$ cat src/rtl/imem_loader_if.sv
// imem_loader_if: host byte stream, load control and instruction-memory write port
interface imem_loader_if #(parameter int ADDR_W = 8);
  logic              start;
  logic [ADDR_W:0]   num_words;
  logic              byte_valid;
  logic [7:0]        byte_data;
  logic              byte_ready;
  logic              wr_en;
  logic [ADDR_W-1:0] wr_addr;
  logic [31:0]       wr_data;
  logic              cpu_hold;
  logic              done;
  logic              error;
  logic [31:0]       checksum;
  modport master (
    output start, num_words, byte_valid, byte_data,
    input  byte_ready, wr_en, wr_addr, wr_data, cpu_hold, done, error, checksum
  );
  modport slave (
    input  start, num_words, byte_valid, byte_data,
    output byte_ready, wr_en, wr_addr, wr_data, cpu_hold, done, error, checksum
  );
endinterface

$ cat src/rtl/imem_loader.sv
// imem_loader: assembles little-endian words from a byte stream and writes them to instruction memory
module imem_loader #(
  parameter int ADDR_W         = 8,
  parameter int TIMEOUT_CYCLES = 1023
) (
  input logic         clk,
  input logic         rst,
  imem_loader_if.slave bus
);
  localparam logic [1:0] IDLE = 2'd0, LOAD = 2'd1, DONE = 2'd2, ERR = 2'd3;
  localparam int TW = $clog2(TIMEOUT_CYCLES + 1);
  localparam logic [ADDR_W:0] DEPTH = {1'b1, {ADDR_W{1'b0}}};
  logic [1:0]        state;
  logic [1:0]        bidx;
  logic [ADDR_W-1:0] widx;
  logic [ADDR_W:0]   nw;
  logic [23:0]       asm_q;
  logic [TW-1:0]     timer;
  logic              fin;
  logic              acc;
  logic              last;
  logic [31:0]       word;
  assign bus.byte_ready = state == LOAD;
  assign bus.cpu_hold   = state == LOAD || state == ERR;
  assign acc  = bus.byte_valid && bus.byte_ready;
  assign word = {bus.byte_data, asm_q};
  assign last = {1'b0, widx} == nw - 1'b1;
  // Load sequencing: start decode, byte assembly, word write, completion and idle timeout
  always_ff @(posedge clk) begin
    if (rst) begin
      state        <= IDLE;
      bidx         <= '0;
      widx         <= '0;
      nw           <= '0;
      asm_q        <= '0;
      timer        <= '0;
      fin          <= 1'b0;
      bus.wr_en    <= 1'b0;
      bus.wr_addr  <= '0;
      bus.wr_data  <= '0;
      bus.done     <= 1'b0;
      bus.error    <= 1'b0;
      bus.checksum <= '0;
    end else begin
      bus.wr_en <= 1'b0;
      bus.done  <= 1'b0;
      if (state != LOAD && bus.start) begin
        bus.checksum <= '0;
        bus.error    <= 1'b0;
        widx         <= '0;
        bidx         <= '0;
        timer        <= '0;
        fin          <= 1'b0;
        nw           <= bus.num_words;
        if (bus.num_words == '0) begin
          state    <= DONE;
          bus.done <= 1'b1;
        end else if (bus.num_words > DEPTH) begin
          state     <= ERR;
          bus.error <= 1'b1;
        end else state <= LOAD;
      end else if (state == LOAD) begin
        if (fin) begin
          state    <= DONE;
          bus.done <= 1'b1;
        end else if (acc) begin
          timer <= '0;
          bidx  <= bidx + 1'b1;
          asm_q <= {bus.byte_data, asm_q[23:8]};
          if (bidx == 2'd3) begin
            bus.wr_en    <= 1'b1;
            bus.wr_addr  <= widx;
            bus.wr_data  <= word;
            bus.checksum <= bus.checksum + word;
            fin          <= last;
            if (!last) widx <= widx + 1'b1;
          end
        end else if (timer == TW'(TIMEOUT_CYCLES - 1)) begin
          state     <= ERR;
          bus.error <= 1'b1;
        end else timer <= timer + 1'b1;
      end
    end
  end
endmodule

$ cat src/flat_wrapper.sv
// flat-port wrapper written by rule: the top's interface ports become plain ports
module imem_loader_flat 
#(
  parameter int ADDR_W         = 8,
  parameter int TIMEOUT_CYCLES = 1023
)
  (clk, rst, bus_start, bus_num_words, bus_byte_valid, bus_byte_data, bus_byte_ready, bus_wr_en, bus_wr_addr, bus_wr_data, bus_cpu_hold, bus_done, bus_error, bus_checksum);
  imem_loader_if #(.ADDR_W(ADDR_W)) bus_i ();
  input logic clk;
  input logic rst;
  input wire logic [$bits(bus_i.start)-1:0] bus_start;
  input wire logic [$bits(bus_i.num_words)-1:0] bus_num_words;
  input wire logic [$bits(bus_i.byte_valid)-1:0] bus_byte_valid;
  input wire logic [$bits(bus_i.byte_data)-1:0] bus_byte_data;
  output wire logic [$bits(bus_i.byte_ready)-1:0] bus_byte_ready;
  output wire logic [$bits(bus_i.wr_en)-1:0] bus_wr_en;
  output wire logic [$bits(bus_i.wr_addr)-1:0] bus_wr_addr;
  output wire logic [$bits(bus_i.wr_data)-1:0] bus_wr_data;
  output wire logic [$bits(bus_i.cpu_hold)-1:0] bus_cpu_hold;
  output wire logic [$bits(bus_i.done)-1:0] bus_done;
  output wire logic [$bits(bus_i.error)-1:0] bus_error;
  output wire logic [$bits(bus_i.checksum)-1:0] bus_checksum;
  assign bus_i.start = bus_start;
  assign bus_i.num_words = bus_num_words;
  assign bus_i.byte_valid = bus_byte_valid;
  assign bus_i.byte_data = bus_byte_data;
  assign bus_byte_ready = bus_i.byte_ready;
  assign bus_wr_en = bus_i.wr_en;
  assign bus_wr_addr = bus_i.wr_addr;
  assign bus_wr_data = bus_i.wr_data;
  assign bus_cpu_hold = bus_i.cpu_hold;
  assign bus_done = bus_i.done;
  assign bus_error = bus_i.error;
  assign bus_checksum = bus_i.checksum;
  imem_loader #(.ADDR_W(ADDR_W), .TIMEOUT_CYCLES(TIMEOUT_CYCLES)) u_core (.clk(clk), .rst(rst), .bus(bus_i));
endmodule
$ cat config.mk
export PLATFORM = asap7
export DESIGN_NAME = imem_loader_flat
export DESIGN_NICKNAME = d
export VERILOG_FILES = /design/src/rtl/imem_loader_if.sv /design/src/rtl/imem_loader.sv /design/src/flat_wrapper.sv
export SDC_FILE = /design/constraint.sdc
export NUM_CORES = 1
export LEC_CHECK = 0
export BUFFER_PORTS_ARGS = -buffer_cell BUFx2_ASAP7_75t_R
export CAP_MARGIN = 0
export CORE_MARGIN = 1.5
export CORE_UTILIZATION = 61
export CORNER = WC
export CTS_CLUSTER_DIAMETER = 20
export CTS_CLUSTER_SIZE = 25
export DETAILED_ROUTE_END_ITERATION = 12
export GPL_ROUTABILITY_DRIVEN = 0
export PLACE_DENSITY = 0.94
export RECOVER_POWER = 100
export SETUP_SLACK_MARGIN = 30.0
export SKIP_CTS_REPAIR_TIMING = 1
export SLEW_MARGIN = 20
export SYNTH_ARGS = -nofsm -noshare
export SYNTH_HDL_FRONTEND = slang
export SYNTH_SLANG_ARGS = --single-unit
$ cat constraint.sdc
# times in ps, capacitances in fF
create_clock -name clk -period 663 [get_ports clk]
set_clock_uncertainty 10 [all_clocks]
set_input_delay 132.6 -clock clk [delete_from_list [all_inputs] [get_ports clk]]
set_output_delay 132.6 -clock clk [all_outputs]
set_load 0.5 [all_outputs]
### Word level (Yosys, flattened, before mapping)

Cells that the tools add are included.

* flip-flop bits (word level): 131
* bits of input ports: 21

* add/subtract/negate cells: 5
* magnitude comparators: 1
* eq/ne operators: 10
* multiplexer cells: 24
* bitwise operators: 5
* reduce and logical (&&, ||, !) cells: 17

Operators by type and width (count)
* adder 32 bit: 1
* two-way mux 10 bit: 2
* two-way mux 1 bit: 15
* two-way mux 2 bit: 7
* AND reduction 4 bit: 3
* adder 10 x 1 -> 10 bit, second input constant: 1
* equality test 10 bit, second input constant: 1
* AND reduction 5 bit: 2
* equality test 8 x 9 -> 1 bit: 1
* greater-than comparator 9 bit, second input constant: 1
* zero test 9 bit: 1
* AND reduction 3 bit: 3
* subtractor 9 x 1 -> 9 bit, second input constant: 1
* adder 8 x 1 -> 8 bit, second input constant: 1
* inverter 1 bit: 5
* OR reduction 5 bit: 1
* equality test 2 bit, second input constant: 2
* != test 2 x 1 -> 1 bit, second input constant: 2
* != test 2 bit, second input constant: 2
* nonzero test 2 bit: 2
* != test 3 x 2 -> 1 bit, second input constant: 1
* nonzero test 3 bit: 1
* adder 2 x 1 -> 2 bit, second input constant: 1
* equality test 2 x 1 -> 1 bit, second input constant: 1
* other kinds (3): 4

### Longest topological paths before layout

Gate-level depths: netlist of run 1.

* depth in word-level cells: 6
* gate-level depth with buffers: 11

### Least setup slack after synthesis of run 1

OpenSTA, ideal clock, no wires.

* path type: register to register
* from: register u_core.asm_q[0]
* to: register u_core.bus.checksum[28] (netlist name)
* arrival: 542.3 ps
* path slack: 80.7 ps
* stages on the path, launching flop included: 12
* period minus slack after synthesis: 582.3 ps
* cells stage by stage: DFFHQNx1 BUFx2 NOR2x1 FAx1 MAJx2 OA211x2 OR4x1 AO31x2 AO21x1 AND4x1 OR4x1 NAND2x1

* longest elaborated chain between the ends: 1

RTL lines
* start, declared: line imem_loader.sv:17 `logic [23:0] asm_q;`
* start signal, assigned: line imem_loader.sv:69 `asm_q <= {bus.byte_data, asm_q[23:8]};`
* adder 32 bit: line imem_loader.sv:74 `bus.checksum <= bus.checksum + word;`

No other way between the ends.
A chain may end at the register's enable or synchronous reset.

### Worst setup path in the final report of run 1

* from: register u_core.asm_q[1]
* to: register u_core.bus.checksum[30] (netlist name)

* longest elaborated chain between the ends: 1

RTL lines (line)
* adder 32 bit: imem_loader.sv:74

No other way between the ends.

==> impl_metrics.csv, run 1 <==
group,metric,value,unit
outcome,status,"completed",
cells_and_area,antenna_cells,0,
timing,max_freq,1610,MHz
logic_synthesis,yosys_warnings,1,
logic_synthesis,synthFlopType,"DFFHQNx1",
setup_path,required,767,ps
timing,setup-tns-final,0,ps
logic_synthesis,synth_cells,1147,
clocking,clk_latency,126,ps
hold_path,hp-class,"primary input to register",
pwr,sequentialPowerShare,43.3,%
timing,post-route-min-period,621,ps
timing,tightest_slew,209,ps
setup_path,critPathCaptureType,"register",
floorplan,io_pins,98,
setup_path,slowest_stage,"DFFHQNx1",
logic_synthesis,ys_types,52,
clocking,root_buffer,"BUFx4",
hold_path,worstHoldEndpoint,"u_core.bus.done$_SDFF_PP0_",
cells_and_area,syn2layout_area_growth,4.53,%
logic_synthesis,yosysTopAreaCellShare,27.5,%
pwr,p_switching,0.122,mW
logic_synthesis,async_flop_share,0,%
timing,hold_viol,0,
timing,drv_slew,0,
setup_path,startpoint_type,"register",
drt,first_pass_iters,4,
run,cap_violations,0,
timing,fin_crit_sh,93.7,%
clocking,clkSinkCount,131,
logic_synthesis,ys_seq_area_share,27.5,%
timing,slew_headroom,34.5,%
cells_and_area,instances_no_fill,1257,
cells_and_area,finalInstanceArea,145,sq um
pwr,p_clk_share,45.4,%
logic_synthesis,synth_nets,1169,
clocking,cts_tree,"done",
setup_path,r2r_end,"u_core.bus.checksum[30]$_SDFFE_PP0P_",
pwr,cellPowerDensity,3150,nW/um^2
logic_synthesis,yosys-top-cells-area,"DFFHQNx1 (27%), OA211x2 (7.7%), NAND2x1 (6.5%)",
logic_synthesis,synth.most_common_cell,"DFFHQNx1",
drt,drc,0,
drt,drt_iter0_markers,261,
setup_path,rr_startpoint,"u_core.asm_q[1]$_SDFFE_PP0P_",
floorplan,die_w,18.1,um
timing,final-setup-viol-count,0,
hold_path,hold_depth,2,
placement,port_buffers,97,
clocking,htreeDepth,4,
placement,place_inst,1223,
pwr,p_sw_share,26.8,%
setup_path,crit_fanout,4,
grt,grt_pass1_wl,4620,um
timing,setup_slack,41.7,ps
drt,m4RoutedLength,428,um
pwr,cellInternalPower,0.333,mW
setup_path,path_cells,"INVx1, FAx1, MAJx2, OA221x2, OR3x1, AOI21x1, OA211x2, OR5x1, NAND2x1, OR4x2",
grt,grt_pass1_vias,9327,
placement,dpl_cell_area,138,sq um
clocking,clk_pin_slew,25,ps
timing,grt_setup_unrepaired,"false",
logic_synthesis,ys_seq_elements,131,
drt,num_vias,10300,
logic_synthesis,yosysTopAreaCell,"DFFHQNx1",
floorplan,die_area,327,sq um
clocking,clockBufferDepth,2,
placement,place_ws,59.3,ps
setup_path,crit_arrival,726,ps
floorplan,die_h,18.1,um
logic_synthesis,syn_area_per_cell,0.121,sq um
clocking,cts-buffers-inserted,17,
setup_path,critPathMaxStageDelay,96,ps
logic_synthesis,yosys-top-cells-count,"DFFHQNx1 (131), INVx1 (126), BUFx2 (118)",
pwr,p_leak,2010,nW
cells_and_area,final_core_util,64.9,%
floorplan,initial_utilization,62.1,%
grt,grt_remaining_overflow,0,
drt,wl_per_cell,2.39,um
drt,antenna_left,0,
logic_synthesis,synthesis.area,139,sq um
drt,viasPerCell,8.19,
floorplan,core,224,sq um
cells_and_area,finalNetCount,1156,
placement,place_hpwl,2200,um
pwr,vdd_drop_max,1.51,mV
cells_and_area,drive_gt1_share,40.7,%
drt,m3WireLength,1520,um
pwr,p_comb_share,11.2,%
hold_path,min_from,"rst",
grt,grt_max_degree,85,
setup_path,path_class,"register to register",
grt,grt_use_total,10.8,%
floorplan,rows,55,
drt,drt-total-wl,3000,um
drt,wl_m2,985,um
setup_path,r2r_cells,10,
setup_path,r2r_slack,42,ps
## critical path, delay by kind of cell, from the launching register on
kind | cells | cell delay, ps
and+or+nand+nor | 4 | 182
DFF | 1 | 96
adders and majority gates | 2 | 113
AOI/OAI and AO/OA | 3 | 161
buffers and inverters | 1 | 45
## sequential cells by signal, summed over array words and instances (netlist names)
| signal | flops |
|---|---|
| u_core.bus.error | 1 |
| u_core.asm_q | 24 |
| u_core.timer | 10 |
| u_core.widx | 8 |
| u_core.bus.wr_addr | 8 |
| u_core.bus.wr_en | 1 |
| u_core.bus.done | 1 |
| u_core.nw | 9 |
| u_core.bus.wr_data | 32 |
| u_core.fin | 1 |
| u_core.bus.checksum | 32 |
| u_core.bidx | 2 |
| u_core.state | 2 |
## through the flow
step,hold WS (ps),power (mW)
floorplan,64.1,0.251
global placement,66.3,0.253
detailed placement,68.7,0.253
CTS,17.5,0.455
global route,14.7,0.465
finish,19.3,0.457
## layout make-up
cell class,count,area [sq um]
Multi-Input combinational cell,733,82.1
Inverter,127,5.58
Clock buffer,20,4.36
Tap cell,110,3.21
Fill cell,994,78.4
Timing Repair Buffer,124,9.51
Sequential cell,131,38.2
Clock inverter,12,2.33
## per-layer routing
| metal | vias to the layer above | global-route usage [%] | part of all wire, % |
|---|---|---|---|
| M7 | - | 0 | 0 |
| M6 | 0 | 0 | 0 |
| M5 | 0 | 2.17 | 2.4 |
| M4 | 103 | 3.16 | 14 |
| M3 | 909 | 22.9 | 50 |
| M2 | 5454 | 24.3 | 33 |
| M1 | 3829 | - | - |
## cells by family after synthesis
family | share of synthesized area [%]
buf+inv | 13.4
compound gates | 24.0
flops | 27.5
fa+ha+maj | 1.94
simple gates | 25.8
xor+xnor | 7.45
## worst max path at each step
| stage | startpoint | to | slack [ps] | cells after the start |
|---|---|---|---|---|
| 6_report | u_core.asm_q[1]$_SDFFE_PP0P_ | u_core.bus.checksum[30]$_SDFFE_PP0P_ | 42 | 10 |
| 5_1_grt | u_core.asm_q[1]$_SDFFE_PP0P_ | u_core.bus.checksum[24]$_SDFFE_PP0P_ | 35 | 10 |
| 4_1_cts | u_core.asm_q[1]$_SDFFE_PP0P_ | u_core.bus.checksum[30]$_SDFFE_PP0P_ | 50 | 10 |
| 3_5_place_dp | u_core.asm_q[1]$_SDFFE_PP0P_ | u_core.bus.checksum[28]$_SDFFE_PP0P_ | 59 | 10 |
| 3_3_place_gp | u_core.asm_q[1]$_SDFFE_PP0P_ | u_core.bus.checksum[28]$_SDFFE_PP0P_ | 68 | 10 |
| 2_1_floorplan | u_core.asm_q[0]$_SDFFE_PP0P_ | u_core.bus.checksum[28]$_SDFFE_PP0P_ | 81 | 11 |
## power by group through the flow
stage          clock network, mW  registers [mW]  logic (mW)
2_1_floorplan                  0           0.200      0.0516
3_3_place_gp                   0           0.204      0.0487
3_5_place_dp                   0           0.204      0.0493
4_1_cts                    0.207           0.198      0.0497
5_1_grt                    0.213           0.198      0.0530
6_report                   0.208           0.198      0.0512
## placed cells by master, fill, tap and decap left out, drive strengths merged, types with 6 or more instances in the layout
master	instances
XOR2	36
OR5	6
NOR2	23
OA31	8
OR4	22
NAND2	104
XNOR2	28
AOI21	13
OR3	51
BUF	144
DFFHQN	131
INV	134
AND3	64
AO211	8
OA21	22
OAI21	38
AO21	36
OR2	36
AOI211	9
AO31	10
AND2	44
NAND3	7
OA211	92
AND4	26
MAJ	19
Power figures use the tool's default switching activity.
==> inputs of run 2 (changes only) <==
CORE_ASPECT_RATIO = 1.5   (was unset)
CORE_UTILIZATION = 55   (was 61)
PLACE_DENSITY = 0.87   (was 0.94)
==> run 2 against run 1 <==
  * The flow now finishes with violations (max-slew violations)
  * Sequential power about the same
  * Hold slack better by 0.60 ps
  * Total power down 1.3%
  * Wire length down 1.6%
  * Register-to-register slack better by 4 ps
  * Core utilization down 6.8 points
  * Sequential share of layout area up 0.15 points
  * Clock power down 2%
  * Setup slack better by 4.2 ps
  * Final area down 0.55%
  * Critical path type unchanged
  * Critical endpoint is now u_core.widx[2]$_SDFFE_PP0P_
  * Largest cell class unchanged
==> impl_metrics.csv, run 2 (same netlist as run 1, synthesis figures left out) <==
group,metric,value,unit
outcome,failed_checks,"max-slew violations",
floorplan,die_h,22.5,um
timing,setup_slack,46.0,ps
hold_path,hp-class,"primary input to register",
drt,m4RoutedLength,289,um
pwr,vdd_drop_max,1.23,mV
setup_path,path_class,"register to register",
clocking,clockBufferDepth,2,
drt,first_pass_iters,6,
pwr,sequentialPowerShare,43.9,%
pwr,p_switching,0.112,mW
setup_path,rr_startpoint,"u_core.bidx[0]$_SDFFE_PP0P_",
hold_path,worstHoldEndpoint,"u_core.bus.done$_SDFF_PP0_",
floorplan,rows,71,
drt,drt_iter0_markers,279,
hold_path,min_from,"rst",
clocking,clk_latency,127,ps
pwr,p_comb_share,11.1,%
pwr,p_clk_share,45.0,%
cells_and_area,syn2layout_area_growth,3.95,%
grt,grt_use_total,9.79,%
cells_and_area,finalNetCount,1152,
cells_and_area,mostFrequentLayoutCells,"DFFHQNx1 (131), INVx1 (126), BUFx2 (118)",
timing,tightest_slew,379,ps
run,cap_violations,0,
grt,grt_pass1_vias,9211,
cells_and_area,antenna_cells,0,
clocking,root_buffer,"BUFx4",
grt,grt_max_degree,85,
clocking,htreeDepth,4,
timing,slew_headroom,-18.4,%
setup_path,r2r_cells,6,
timing,grt_setup_unrepaired,"false",
floorplan,io_pins,98,
clocking,cts-buffers-inserted,17,
timing,hold_viol,0,
setup_path,required,756,ps
cells_and_area,drive_gt1_share,40.3,%
drt,wl_m2,955,um
timing,setup-tns-final,0,ps
floorplan,die_area,359,sq um
pwr,p_sw_share,24.8,%
hold_path,hold_depth,2,
pwr,cellInternalPower,0.337,mW
drt,num_vias,9985,
setup_path,r2r_end,"u_core.widx[2]$_SDFFE_PP0P_",
placement,place_hpwl,2270,um
clocking,clk_pin_slew,23,ps
cells_and_area,mostFrequentLayoutCell,"DFFHQNx1",
grt,grt_remaining_overflow,0,
setup_path,crit_arrival,710,ps
setup_path,crit_fanout,84,
setup_path,critPathCaptureType,"register",
placement,place_inst,1253,
floorplan,die_w,16.0,um
timing,fin_crit_sh,93.1,%
pwr,p_leak,1990,nW
drt,drc,0,
placement,port_buffers,97,
timing,drv_slew,85,
timing,hold_ws,19.9,ps
pwr,cellPowerDensity,3120,nW/um^2
timing,final-setup-viol-count,0,
cells_and_area,instances_no_fill,1283,
clocking,cts_tree,"done",
clocking,clkSinkCount,131,
placement,place_ws,61.1,ps
drt,wl_per_cell,2.30,um
floorplan,initial_utilization,55.9,%
setup_path,startpoint_type,"register",
drt,viasPerCell,7.78,
cells_and_area,final_core_util,58.2,%
drt,drt-total-wl,2950,um
grt,grt_pass1_wl,4590,um
timing,post-route-min-period,617,ps
timing,max_freq,1620,MHz
cells_and_area,top_regs,"u_core.bus.checksum x32, u_core.bus.wr_data x32, u_core.asm_q x24",
drt,antenna_left,0,
outcome,status,"finished with violations",
setup_path,r2r_slack,46,ps
drt,m3WireLength,1610,um
floorplan,core,248,sq um
[run 2: cell count changes in the layout (fill, tap and decap cells not counted), sizes merged]
| cell | before | now |
|---|---|---|
| BUF | 144 | 142 |
| CKINVDC | 5 | 1 |
[run 2: area by class of cell]
cell class,count,area [sq um]
Fill cell,1230,104
Multi-Input combinational cell,733,82.1
Sequential cell,131,38.2
Timing Repair Buffer,120,8.78
Inverter,127,5.57
Clock buffer,22,4.77
Tap cell,142,4.14
Clock inverter,8,0.933
[run 2: metrics by stage]
stage	power, mW	instance area (sq um)
detailed placement	0.253	139
global route	0.461	144
global placement	0.253	139
CTS	0.451	145
finish	0.451	144
floorplan	0.251	139
[run 2: routing by layer]
layer / part of all wire (%) / GRT usage [%] / up-vias
M1: - / - / 3818
M2: 32 / 19.2 / 5396
M3: 54 / 22.5 / 666
M4: 9.8 / 2.38 / 105
M5: 3.4 / 2.92 / 0
M6: 0 / 0 / 0
M7: 0 / 0 / -
[run 2: worst max-delay path by stage]
stage | start | endpoint | slack (ps)
floorplan | u_core.asm_q[0]$_SDFFE_PP0P_ | u_core.bus.checksum[28]$_SDFFE_PP0P_ | 81
global placement | u_core.asm_q[1]$_SDFFE_PP0P_ | u_core.bus.checksum[30]$_SDFFE_PP0P_ | 72
detailed placement | u_core.asm_q[1]$_SDFFE_PP0P_ | u_core.bus.checksum[30]$_SDFFE_PP0P_ | 61
CTS | u_core.asm_q[1]$_SDFFE_PP0P_ | u_core.bus.checksum[30]$_SDFFE_PP0P_ | 54
global route | u_core.bidx[0]$_SDFFE_PP0P_ | u_core.widx[2]$_SDFFE_PP0P_ | 29
finish | u_core.bidx[0]$_SDFFE_PP0P_ | u_core.widx[2]$_SDFFE_PP0P_ | 46
[run 2: worst max-delay path, stage by stage, from the launching register on]
cell and delay [ps]:
DFFHQNx1 91, OR2x2 50, OR5x1 79, BUFx3 140, OR4x1 123, XNOR2x2 57
AND2x2 28
[run 2: power groups by stage]
stage | registers, mW | clock network [mW] | logic [mW]
5_1_grt | 0.198 | 0.211 | 0.0517
6_report | 0.198 | 0.203 | 0.0499
3_5_place_dp | 0.204 | 0 | 0.0492
3_3_place_gp | 0.204 | 0 | 0.0488
4_1_cts | 0.198 | 0.204 | 0.0494
2_1_floorplan | 0.200 | 0 | 0.0516
